File: src/rtl/cdr_lf_pkg.sv
// Shared types, default gains and the saturating adder for the CDR loop filter.
package cdr_lf_pkg;

  typedef logic signed [1:0] vote_t;

  localparam int DEF_CODE_W   = 11;
  localparam int DEF_PHASE_W  = 16;
  localparam int DEF_FREQ_W   = 16;
  localparam int DEF_KP       = 8;
  localparam int DEF_KI       = 3;
  localparam int DEF_FSHIFT   = 7;
  localparam int DEF_DECIM    = 4;
  localparam int DEF_LOCK_WIN = 64;
  localparam int DEF_LOCK_THR = 8;

  // Adds a and b, clamping to the signed range of a w-bit integer (w <= 32).
  function automatic logic signed [31:0] sat_add(input logic signed [31:0] a,
                                                 input logic signed [31:0] b,
                                                 input int w);
    logic signed [33:0] s;
    logic signed [33:0] hi;
    logic signed [33:0] lo;
    s  = 34'(a) + 34'(b);
    hi = (34'sd1 <<< (w - 1)) - 34'sd1;
    lo = -hi - 34'sd1;
    if (s > hi) begin
      sat_add = 32'(hi);
    end else if (s < lo) begin
      sat_add = 32'(lo);
    end else begin
      sat_add = 32'(s);
    end
  endfunction

endpackage

File: src/rtl/cdr_lf_vote_acc.sv
// Decimating vote accumulator: sums Up/Dn votes over DECIM enabled cycles and
// emits the sign of the window total as a combinational decision.
module cdr_lf_vote_acc
  import cdr_lf_pkg::*;
#(
  parameter int DECIM = DEF_DECIM
) (
  input  logic  clk,
  input  logic  rst,
  input  logic  up_i,
  input  logic  dn_i,
  input  logic  en_i,
  output vote_t d_o,
  output logic  d_vld_o
);

  localparam int SUM_W = $clog2(DECIM) + 2;
  localparam int CNT_W = (DECIM > 1) ? $clog2(DECIM) : 1;
  localparam logic [CNT_W-1:0] LAST = CNT_W'(DECIM - 1);

  logic [CNT_W-1:0]        cnt_q, cnt_d;
  logic signed [SUM_W-1:0] sum_q, sum_d;
  logic signed [SUM_W-1:0] total;
  vote_t                   vote;
  logic                    wrap;

  always_comb begin
    vote = '0;
    if (up_i && !dn_i) begin
      vote = 2'sb01;
    end else if (dn_i && !up_i) begin
      vote = 2'sb11;
    end
    total = sum_q + SUM_W'(vote);
    wrap  = en_i && (cnt_q == LAST);

    cnt_d = cnt_q;
    sum_d = sum_q;
    if (wrap) begin
      cnt_d = '0;
      sum_d = '0;
    end else if (en_i) begin
      cnt_d = cnt_q + 1'b1;
      sum_d = total;
    end

    // The final vote of the window is folded in before taking the sign.
    d_o = '0;
    if (wrap) begin
      if (total[SUM_W-1]) begin
        d_o = 2'sb11;
      end else if (total != '0) begin
        d_o = 2'sb01;
      end
    end
    d_vld_o = wrap;
  end

  always_ff @(posedge clk) begin
    if (rst) begin
      cnt_q <= '0;
      sum_q <= '0;
    end else begin
      cnt_q <= cnt_d;
      sum_q <= sum_d;
    end
  end

endmodule

File: src/rtl/cdr_loop_filter.sv
// Second-order bang-bang CDR loop filter: saturating frequency integrator and
// wrapping phase integrator. Optional lock detector under CDR_LF_LOCK_DET_EN.
module cdr_loop_filter
  import cdr_lf_pkg::*;
#(
  parameter int CODE_W   = DEF_CODE_W,
  parameter int PHASE_W  = DEF_PHASE_W,
  parameter int FREQ_W   = DEF_FREQ_W,
  parameter int KP       = DEF_KP,
  parameter int KI       = DEF_KI,
  parameter int FSHIFT   = DEF_FSHIFT,
  parameter int DECIM    = DEF_DECIM,
  parameter int LOCK_WIN = DEF_LOCK_WIN,
  parameter int LOCK_THR = DEF_LOCK_THR
) (
  input  logic                     clk,
  input  logic                     rst,
  input  logic                     up,
  input  logic                     dn,
  input  logic                     en,
  output logic [CODE_W-1:0]        code,
  output logic                     code_vld,
  output logic signed [FREQ_W-1:0] freq,
  output logic                     locked
);

  localparam int PW2 = PHASE_W + 2;

  vote_t d;
  logic  d_vld;

  cdr_lf_vote_acc #(.DECIM(DECIM)) u_vote_acc (
    .clk     (clk),
    .rst     (rst),
    .up_i    (up),
    .dn_i    (dn),
    .en_i    (en),
    .d_o     (d),
    .d_vld_o (d_vld)
  );

  logic signed [FREQ_W-1:0] freq_q, freq_d, freq_sh;
  logic [PHASE_W-1:0]       phase_q, phase_d;
  logic signed [PW2-1:0]    kp_term, phase_sum;
  logic                     code_vld_q;

  // Phase uses the pre-update freq so a simultaneous saturation cannot leak in.
  always_comb begin
    freq_sh   = freq_q >>> FSHIFT;
    kp_term   = d[1] ? -PW2'(KP) : PW2'(KP);
    phase_sum = $signed({2'b00, phase_q}) + kp_term + PW2'(freq_sh);
    phase_d   = phase_q;
    freq_d    = freq_q;
    if (d_vld && (d != '0)) begin
      phase_d = phase_sum[PHASE_W-1:0];
      freq_d  = FREQ_W'(sat_add(32'(freq_q), d[1] ? -KI : KI, FREQ_W));
    end
  end

  always_ff @(posedge clk) begin
    if (rst) begin
      freq_q     <= '0;
      phase_q    <= '0;
      code_vld_q <= 1'b0;
    end else begin
      freq_q     <= freq_d;
      phase_q    <= phase_d;
      code_vld_q <= d_vld;
    end
  end

  assign code     = phase_q[PHASE_W-1 -: CODE_W];
  assign code_vld = code_vld_q;
  assign freq     = freq_q;

`ifdef CDR_LF_LOCK_DET_EN
  localparam int LC_W  = (LOCK_WIN > 1) ? $clog2(LOCK_WIN) : 1;
  localparam int NET_W = $clog2(LOCK_WIN + 1) + 2;

  logic [LC_W-1:0]         lk_cnt_q, lk_cnt_d;
  logic signed [NET_W-1:0] lk_net_q, lk_net_d, net_tot, net_abs;
  logic                    locked_q, locked_d;

  always_comb begin
    net_tot  = lk_net_q + NET_W'(d);
    net_abs  = net_tot[NET_W-1] ? -net_tot : net_tot;
    lk_cnt_d = lk_cnt_q;
    lk_net_d = lk_net_q;
    locked_d = locked_q;
    if (d_vld) begin
      if (lk_cnt_q == LC_W'(LOCK_WIN - 1)) begin
        locked_d = (net_abs <= NET_W'(LOCK_THR));
        lk_cnt_d = '0;
        lk_net_d = '0;
      end else begin
        lk_cnt_d = lk_cnt_q + 1'b1;
        lk_net_d = net_tot;
      end
    end
  end

  always_ff @(posedge clk) begin
    if (rst) begin
      lk_cnt_q <= '0;
      lk_net_q <= '0;
      locked_q <= 1'b0;
    end else begin
      lk_cnt_q <= lk_cnt_d;
      lk_net_q <= lk_net_d;
      locked_q <= locked_d;
    end
  end

  assign locked = locked_q;
`else
  assign locked = 1'b0;
`endif

endmodule

File: config.mk
export PLATFORM = ihp-sg13g2
export DESIGN_NAME = cdr_loop_filter
export DESIGN_NICKNAME = d
export VERILOG_FILES = /design/src/rtl/cdr_lf_pkg.sv /design/src/rtl/cdr_lf_vote_acc.sv /design/src/rtl/cdr_loop_filter.sv
export SDC_FILE = /design/constraint.sdc
export NUM_CORES = 1
export LEC_CHECK = 0
export ABC_CLOCK_PERIOD_IN_PS = 2900
export BUFFER_PORTS_ARGS = -buffer_cell sg13g2_buf_4
export CORE_UTILIZATION = 40
export DETAILED_ROUTE_END_ITERATION = 7
export SYNTH_ARGS = -nofsm -noshare
export SYNTH_HDL_FRONTEND = slang
export SYNTH_SLANG_ARGS = --single-unit
File: constraint.sdc
create_clock -name clk -period 2.9 [get_ports clk]
set_clock_uncertainty 0.15 [all_clocks]
set_input_delay 0.58 -clock clk [delete_from_list [all_inputs] [get_ports clk]]
set_output_delay 0.58 -clock clk [all_outputs]
set_load 0.005 [all_outputs]
==> results.cfg, run 1 <==
[sta]
grt_setup_unrepaired = false
setup-tns-final_ps = 0
period_share_pct = 93.14
layout_setup_ws_ps = 199.0
setup_viol = 0
worst_slew_pin_slew_ps = 419.8
hold_viol = 0
slew_violations = 0
period_needed_ps = 2701
drv_fanout = 0
slew_headroom_pct = 83.26
fmax_mhz = 370.2
holdWs_ps = 193.6

[yosys]
synth_area_mm2 = 0.006956
yosysTopAreaCell = dfrbpq_1
synth-simple-area-share_pct = 32.37
yosysSeqAreaShare_pct = 27.47
synthTopCellsByCount = nor2_1, buf_1, o21ai_1
ys_types = 39
synth_ff_type = dfrbpq_1
synthCells = 553
synth.ff_latch_count = 39
synthXorXnorAreaFrac_pct = 8.347
yosysWarnings = 1
synth.area.top_cells = dfrbpq_1, nor2_1, o21ai_1
muxShareOfSynthArea_pct = 1.565
postSynthAreaPerCell_um2 = 12.58
synth-compound-area-share_pct = 19.32
synth_comb_area_leader = simple AND/OR/NAND/NOR gates
yosys.area.top_type_share_pct = 27.47
synth.most_common_cell = nor2_1

[hold_path]
hold_class = register to register
min-delay-start = phase_q[2]
hold-path-endpoint = phase_q[2]
hold_depth = 2

[finish]
fillers = 1052
final_net_count = 643
design_area_mm2 = 0.007742
syn2layout_area_growth_pct = 11.29
final_util_pct = 45.80
drive_gt1_share_pct = 9.105
diodes = 0

[floorplan]
core_area_mm2 = 0.01690
io_pins = 34
fp-row-count = 34
die_y_um = 166.9
tap_cells = 0
initial_core_util_pct = 41.16
die_w_um = 166.9
die-area_mm2 = 0.02785

[critical_path]
crit_arrival_ps = 2670
r2r_slack_ps = 370
path_class = primary input to register
start_kind = primary input
endpoint_kind = register
r2r_cells = 15
r2r_start = u_vote_acc.sum_q[0]
crit_required_ps = 2870
r2r_end = phase_q[12]
path_max_fanout = 8

[pwr]
peakVddDrop_mv = 2.739
power_density_mw_per_mm2 = 140.7
power_leakage_nw = 598.7

[routing]
drt-wirelength-per-cell_um = 22.46
routed-wl-metal4_um = 677
drtAntennaViolNets = 0
drt-initial-drc-count = 204
viasPerCell = 6.232
wl_metal2_um = 7437
vias = 3970
drcViolationCount = 0
wl_metal3_um = 6192
wl_um = 14310
dr.pass1.iters = 4

[clock_network]
cts_tree = built
cts_hold_buffers = 0
root_buffer = buf_4
numCtsBuffers = 9
cts_sinks = 39
htree_levels = 3
clk_latency_ps = 240
clkTransAtPathRegs_ps = 50
ctsResizeCount = 0
post-cts-setup-buffers = 0
clk_path_buf_depth = 2

[global_routing]
grt_max_degree = 9
grt_pass1_vias = 3887
grt_use_total_pct = 7.066
grt_pass1_wl_um = 23430
overflow = 0
antenna_found_initial = 0

[placed_design]
numPortBuffers = 32
dp_slack_ps = -6.682
gp_congestion = 0.4694
hpwl_um = 11480
place_area_mm2 = 0.007606

[flow_run]
maxCapViolCount = 0

[outcome]
status = finished, final reports clean
critical path: stages:
cell and delay [ps]:
buf_4 80, nor2b_1 150, nand3b_1 190, nand4_1 120
buf_8 110, buf_1 110, a22oi_1 90, or4_1 190
nor4_1 280, nor3_2 90, a21o_1 150, o21ai_1 100
a221oi_1 80, buf_1 120, or4_1 190, nand4_1 50
placed cells by master, fill, tap and decap left out, types with 4 or more instances in the layout:
cell / Yosys / final
nor2b_1: 5 / 5
a21oi_1: 44 / 44
inv_1: 19 / 20
nand2b_1: 7 / 7
nor3_1: 29 / 29
dfrbpq_1: 39 / 39
or4_1: 4 / 4
a22oi_1: 12 / 12
xnor2_1: 27 / 27
buf_1: 51 / 67
xor2_1: 13 / 13
nand4_1: 10 / 10
a221oi_1: 13 / 13
and4_1: 6 / 6
and2_1: 6 / 6
nand3_1: 29 / 29
a21o_1: 12 / 12
tiehi: 1 / 39
nor2_1: 68 / 68
or2_1: 7 / 7
mux2_1: 6 / 6
buf_4: 7 / 42
nor4_1: 14 / 14
o21ai_1: 49 / 49
nand2_1: 37 / 37
or3_1: 5 / 5
and3_1: 7 / 7
where the power goes:
part | switching (W) | total [W] | internal (W)
combinational | 0.0000554 | 0.0000918 | 0.0000364
sequential | 0.0000104 | 0.000751 | 0.000740
clock | 0.000131 | 0.000247 | 0.000115
total | 0.000197 | 0.00109 | 0.000891
flip-flops by register name (all words and copies together), names as in the netlist:
register	flops
code_vld	1
freq	16
phase_q	16
u_vote_acc.cnt_q	2
u_vote_acc.sum_q	4
metal layers:
layer	up-vias	part of all wire, %	GRT usage [%]
Metal1	2083	-	-
Metal2	1753	52	18.62
Metal3	134	43	10.61
Metal4	0	4.7	0
Metal5	-	0	0
logic make-up (layout without fill, tap and decap cells):
logic type | after synthesis | count (layout)
compound gates | 132 | 132
buf+inv | 87 | 133
mux | 6 | 6
flops | 39 | 39
xor+xnor | 40 | 40
simple gates | 247 | 247
other cells | 2 | 40
worst max-delay path by stage:
stage | start | endpoint | depth (start not counted) | slack [ps]
after global routing | dn | phase_q[13] | 15 | 20
after CTS | up | phase_q[12] | 16 | 240
after global placement | dn | phase_q[15] | 16 | 40
after floorplan | en | phase_q[14] | 13 | 290
final | dn | phase_q[12] | 16 | 200
after detailed placement | up | phase_q[12] | 16 | -7
per-stage QoR:
stage | instances | power, W
final | 637 | 0.001089
after global routing | 637 | 0.001137
after CTS | 637 | 0.001099
after detailed placement | 627 | 0.0008504
after global placement | 627 | 0.0008477
after floorplan | 591 | 0.0008335
layout make-up:
| type | instances | area, um2 | share of cell area [%] |
|---|---|---|---|
| clock buffer | 9 | 130.6 | 1.687 |
| multi-input combinational | 425 | 4286 | 55.36 |
| tie | 40 | 290.3 | 3.750 |
| clock inverter | 1 | 5.443 | 0.07031 |
| sequential | 39 | 1911 | 24.68 |
| inverter | 19 | 103.4 | 1.336 |
| timing repair buffer | 104 | 1016 | 13.12 |
Power figures use the tool's default switching activity.
==> run 2: changes to the inputs <==
--- a/config.mk
+++ b/config.mk
@@ -8,6 +8,7 @@
 export ABC_CLOCK_PERIOD_IN_PS = 2900
 export BUFFER_PORTS_ARGS = -buffer_cell sg13g2_buf_4
 export CORE_UTILIZATION = 40
+export CTS_BUF_LIST = sg13g2_buf_8
 export DETAILED_ROUTE_END_ITERATION = 7
 export SYNTH_ARGS = -nofsm -noshare
 export SYNTH_HDL_FRONTEND = slang
==> run 2 against run 1 <==
Maximum frequency shrank 0.96%. Largest power group unchanged. Critical path depth stayed put. First-iteration DRC count rose by 34%. Critical endpoint is now phase_q[15]. Die area unchanged. Clock-buffer cell count did not move. Highest routed layer unchanged. Combinational power rose by 2.9%. Total power increased by 13%. Sequential cell count unchanged.
==> results.cfg, run 2 (synthesis results as in run 1) <==
[outcome]
status = finished, final reports clean

[clock_network]
cts_sinks = 39
clk_latency_ps = 170
cts_hold_buffers = 0
root_buffer = buf_8
htree_levels = 3
clk_path_buf_depth = 2
cts_tree = built
numCtsBuffers = 9
clkTransAtPathRegs_ps = 30

[critical_path]
crit_arrival_ps = 2630
critPathTopFamily = simple AND/OR/NAND/NOR gates
crit_slowest_cell = or4_1
path_max_fanout = 8
worst_path_largest_cell_delay_ps = 230
worstPathCellList = buf_4 > nor2b_2 > nand3_1 > nand4_1 > buf_8 > buf_1 > a22oi_1 > or4_1 > or4_1 > a21oi_2 > buf_1 > a21oi_1 > o21ai_1 > and4_1 > o21ai_1 > a21oi_1
path_class = primary input to register
crit_required_ps = 2800
endpoint_kind = register
start_kind = primary input
path_buf_inv = 4

[global_routing]
antenna_found_initial = 0
overflow = 0
grt_pass1_vias = 3884
grt_use_total_pct = 7.073
grt_pass1_wl_um = 23440
grt_max_degree = 9

[pwr]
p_sw_share_pct = 17.81
pwr-share-clk_pct = 31.0
power_density_mw_per_mm2 = 155.3
seq_power_share_pct = 61.3
power_frac_comb_pct = 7.7
p_switching_w = 0.0002189
peakVddDrop_mv = 3.636
power_leakage_nw = 591.8
p_int_w = 0.001009

[sta]
slew_violations = 0
setup-tns-final_ps = 0
hold_viol = 0
layout_setup_ws_ps = 172.7
worst_slew_pin_slew_ps = 415.4
period_share_pct = 94.05
fmax_mhz = 366.7
period_needed_ps = 2727
slew_headroom_pct = 83.43
grt_setup_unrepaired = false
setup_viol = 0
drv_fanout = 0

[floorplan]
die_w_um = 166.9
die-area_mm2 = 0.02785
die_y_um = 166.9
fp-row-count = 34
core_area_mm2 = 0.01690
tap_cells = 0
io_pins = 34
initial_core_util_pct = 41.16

[placed_design]
dp_slack_ps = -6.682
numPortBuffers = 32
hpwl_um = 11480
place_area_mm2 = 0.007606
gp_congestion = 0.4694

[finish]
final_util_pct = 46.81
layout_common_cells = buf_1, nor2_1, o21ai_1
final_net_count = 652
fillers = 1044
mostFrequentLayoutCell = buf_1
diodes = 0
multi_input_area_mm2 = 0.004307
syn2layout_area_growth_pct = 13.75
drive_gt1_share_pct = 9.598
regArea_mm2 = 0.001911
design_area_mm2 = 0.007913

[routing]
wl_um = 14440
drt-wirelength-per-cell_um = 22.35
drcViolationCount = 0
drtAntennaViolNets = 0
viasPerCell = 6.214
drt-initial-drc-count = 273
dr.pass1.iters = 4
vias = 4014

[hold_path]
hold_class = register to register

[flow_run]
maxCapViolCount = 0
[run 2: cell types whose count changed in the layout (fill, tap and decap cells not counted)]
cell,previous run,this run
nor4_2,2,3
buf_2,3,4
buf_1,67,75
nor2b_2,2,3
nor3_1,29,28
nor3_2,1,2
nor4_1,14,13
nor2b_1,5,4
buf_8,1,10
buf_4,42,33
[run 2: what timing repair did]
action | 4_1_cts | 5_1_grt
setup buffers | 0 | 9
resized for setup | 0 | 4
setup endpoints to repair | 0 | 5
[run 2: layer usage]
layer | wire length, um | part of all wire (%) | global-route usage (%)
Metal5 | 0 | 0 | 0
Metal4 | 784 | 5.4 | 0
Metal3 | 6258 | 43 | 10.55
Metal2 | 7393 | 51 | 18.73
[run 2: tightest hold or removal path, stage by stage (launching register included)]
cell      delay, ps
dfrbpq_1        190
xnor2_1          90
nor2_1           30
[run 2: stage by stage]
step	std cells	power, W	hold WS [ps]
after floorplan	591	0.0008335	158.2
after global placement	627	0.0008477	173.0
after detailed placement	627	0.0008504	185.4
after CTS	637	0.001237	192.8
after global routing	646	0.001277	229.4
final	646	0.001229	190.3
[run 2: layout make-up]
cell class                      instances  share of cell area, %
Clock buffer                            9                  2.683
Inverter                               19                  1.307
Clock inverter                          1                0.06879
Timing Repair Buffer                  113                  13.69
Tie cell                               40                  3.669
Sequential cell                        39                  24.15
Multi-Input combinational cell        425                  54.44
[run 2: power by group through the flow]
stage	Sequential (W)	Clock [W]	Combinational [W]
after floorplan	0.000753	0	0.0000805
after global placement	0.000759	0	0.0000885
final	0.000754	0.000381	0.0000945
after global routing	0.000754	0.000416	0.000106
after detailed placement	0.000760	0	0.0000903
after CTS	0.000753	0.000393	0.0000908
[run 2: path summary, 6_finish.rpt]
path | start | end | slack (ps) | cells after the start
min reg2reg | phase_q[2] | phase_q[2] | 190 | 2
min | phase_q[2] | phase_q[2] | 190 | 2
max reg2reg | u_vote_acc.sum_q[0] | phase_q[15] | 400 | 15
max | up | phase_q[15] | 170 | 16
==> run 3: changes to the inputs <==
--- a/config.mk
+++ b/config.mk
@@ -7,9 +7,12 @@
 export LEC_CHECK = 0
 export ABC_CLOCK_PERIOD_IN_PS = 2900
 export BUFFER_PORTS_ARGS = -buffer_cell sg13g2_buf_4
-export CORE_UTILIZATION = 40
+export CELL_PAD_IN_SITES_DETAIL_PLACEMENT = 0
+export CELL_PAD_IN_SITES_GLOBAL_PLACEMENT = 1
+export CORE_UTILIZATION = 45
 export CTS_BUF_LIST = sg13g2_buf_8
 export DETAILED_ROUTE_END_ITERATION = 7
+export PLACE_DENSITY_LB_ADDON = 0.1
 export SYNTH_ARGS = -nofsm -noshare
 export SYNTH_HDL_FRONTEND = slang
 export SYNTH_SLANG_ARGS = --single-unit
==> run 3 against run 2 <==
Final cell count is 0.31% lower. Total power is 0.45% lower. Via count is 0.42% lower. Highest routed layer is now Metal5. Non-clock buffer count is 2 lower. Largest cell class unchanged. Setup slack worse by 13 ps. Largest power group unchanged.
==> results.cfg, run 3 (synthesis results as in run 1) <==
[outcome]
status = finished, final reports clean

[pwr]
p_total_w = 0.001223
pwr-share-clk_pct = 31.0
peakVddDrop_mv = 5.108
seq_power_share_pct = 61.6
p_switching_w = 0.0002149
power_leakage_nw = 469.9
p_sw_share_pct = 17.56
power_frac_comb_pct = 7.4
p_int_w = 0.001008
power_density_mw_per_mm2 = 155.3

[clock_network]
clk_path_buf_depth = 2
clkTransAtPathRegs_ps = 30
cts_tree = built
htree_levels = 3
numCtsBuffers = 9
clk_latency_ps = 170
cts_hold_buffers = 0
cts_sinks = 39
root_buffer = buf_8

[sta]
period_share_pct = 94.51
slew_headroom_pct = 85.56
drv_fanout = 0
setup_viol = 0
grt_setup_unrepaired = false
fmax_mhz = 364.9
period_needed_ps = 2741
layout_setup_ws_ps = 159.3
hold_viol = 0
worst_slew_pin_slew_ps = 362.1
holdWs_ps = 183.0
slew_violations = 0

[floorplan]
die_w_um = 159.3
tap_cells = 0
core_area_mm2 = 0.01498
io_pins = 34
initial_core_util_pct = 46.44
fp-row-count = 32
die-area_mm2 = 0.02539
die_y_um = 159.3

[finish]
layout_common_cells = buf_1, nor2_1, o21ai_1
final_net_count = 650
fin_cells = 644
fillers = 915
mostFrequentLayoutCell = buf_1
drive_gt1_share_pct = 9.317
syn2layout_area_growth_pct = 13.25
diodes = 0

[critical_path]
path_max_fanout = 8
r2r_slack_ps = 410
crit_required_ps = 2800
path_class = primary input to register
endpoint_kind = register
start_kind = primary input
crit_arrival_ps = 2640

[placed_design]
placed_cells = 631
gp_congestion = 0.4921
hpwl_um = 11670
numPortBuffers = 32
dp_slack_ps = -30.51

[global_routing]
grt_max_degree = 9
grt_pass1_vias = 3901
antenna_found_initial = 0
overflow = 0
grt_use_total_pct = 7.916
grt_pass1_wl_um = 24070

[flow_run]
maxCapViolCount = 0

[routing]
viasPerCell = 6.207
drtAntennaViolNets = 0
wl_metal3_um = 6336
wl_metal2_um = 7428
vias = 3997
routed-wl-metal4_um = 945
drt-initial-drc-count = 280
wl_um = 14750
drcViolationCount = 0
dr.pass1.iters = 4
drt-wirelength-per-cell_um = 22.90

[hold_path]
hold_class = register to register
-- run 3: changes by cell type in the layout (fill, tap and decap cells not counted) --
cell	delta
nor4_2	-1
a21o_1	-1
nor2b_1	+1
nor3_2	-1
nor4_1	+1
a21o_2	+1
nor2b_2	-1
buf_1	-2
nor3_1	+1
-- run 3: cell type report --
cell class | instances | area (um2) | share of cell area (%)
Sequential cell | 39 | 1911 | 24.25
Timing Repair Buffer | 111 | 1069 | 13.57
Clock buffer | 9 | 212.3 | 2.695
Multi-Input combinational cell | 425 | 4287 | 54.42
Tie cell | 40 | 290.3 | 3.685
Inverter | 19 | 103.4 | 1.313
Clock inverter | 1 | 5.443 | 0.06909
-- run 3: metal layers --
metal   GRT usage [%]  vias to the layer above  part of all wire, %
Metal1              -                     2084                    -
Metal2          20.23                     1773                   50
Metal3          12.18                      138                   43
Metal4         0.2487                        2                  6.4
Metal5              0                        -                 0.26
-- run 3: timing repair --
action,4_1_cts,5_1_grt
gates resized for setup,0,2
setup endpoints to repair,0,6
setup buffers,0,3
-- run 3: per-stage QoR --
stage          setup TNS (ps)  cell area (um2)  util [%]
5_1_grt                     0             7878     52.59
2_1_floorplan               0             7232         -
6_report                    0             7878     52.59
3_5_place_dp           -30.51             7633     50.96
4_1_cts                     0             7851     52.41
3_3_place_gp                0             7633     50.96
-- run 3: final timing paths --
check	start	to	depth (start not counted)
worst max-delay path	up	phase_q[15]	16
worst max register to register	u_vote_acc.sum_q[0]	phase_q[15]	15
worst min register to register	phase_q[1]	phase_q[1]	2
worst min-delay path	phase_q[1]	phase_q[1]	2
-- run 3: power groups by stage --
stage,combinational (W),clock (W),sequential (W)
6_report,0.0000908,0.000379,0.000753
5_1_grt,0.000103,0.000413,0.000754
4_1_cts,0.0000899,0.000392,0.000753
3_5_place_dp,0.0000895,0,0.000760
3_3_place_gp,0.0000890,0,0.000760
2_1_floorplan,0.0000805,0,0.000753
-- run 3: worst max-delay path: stages --
cell and delay, ps:
buf_4 70, nor2b_2 160, nand3_1 200, nand4_1 140
buf_8 110, buf_2 120, a21oi_1 100, a221oi_1 250
nand3_1 130, a21oi_2 110, buf_1 120, a21oi_1 70
o21ai_1 120, and4_1 200, o21ai_1 80, a21oi_1 80
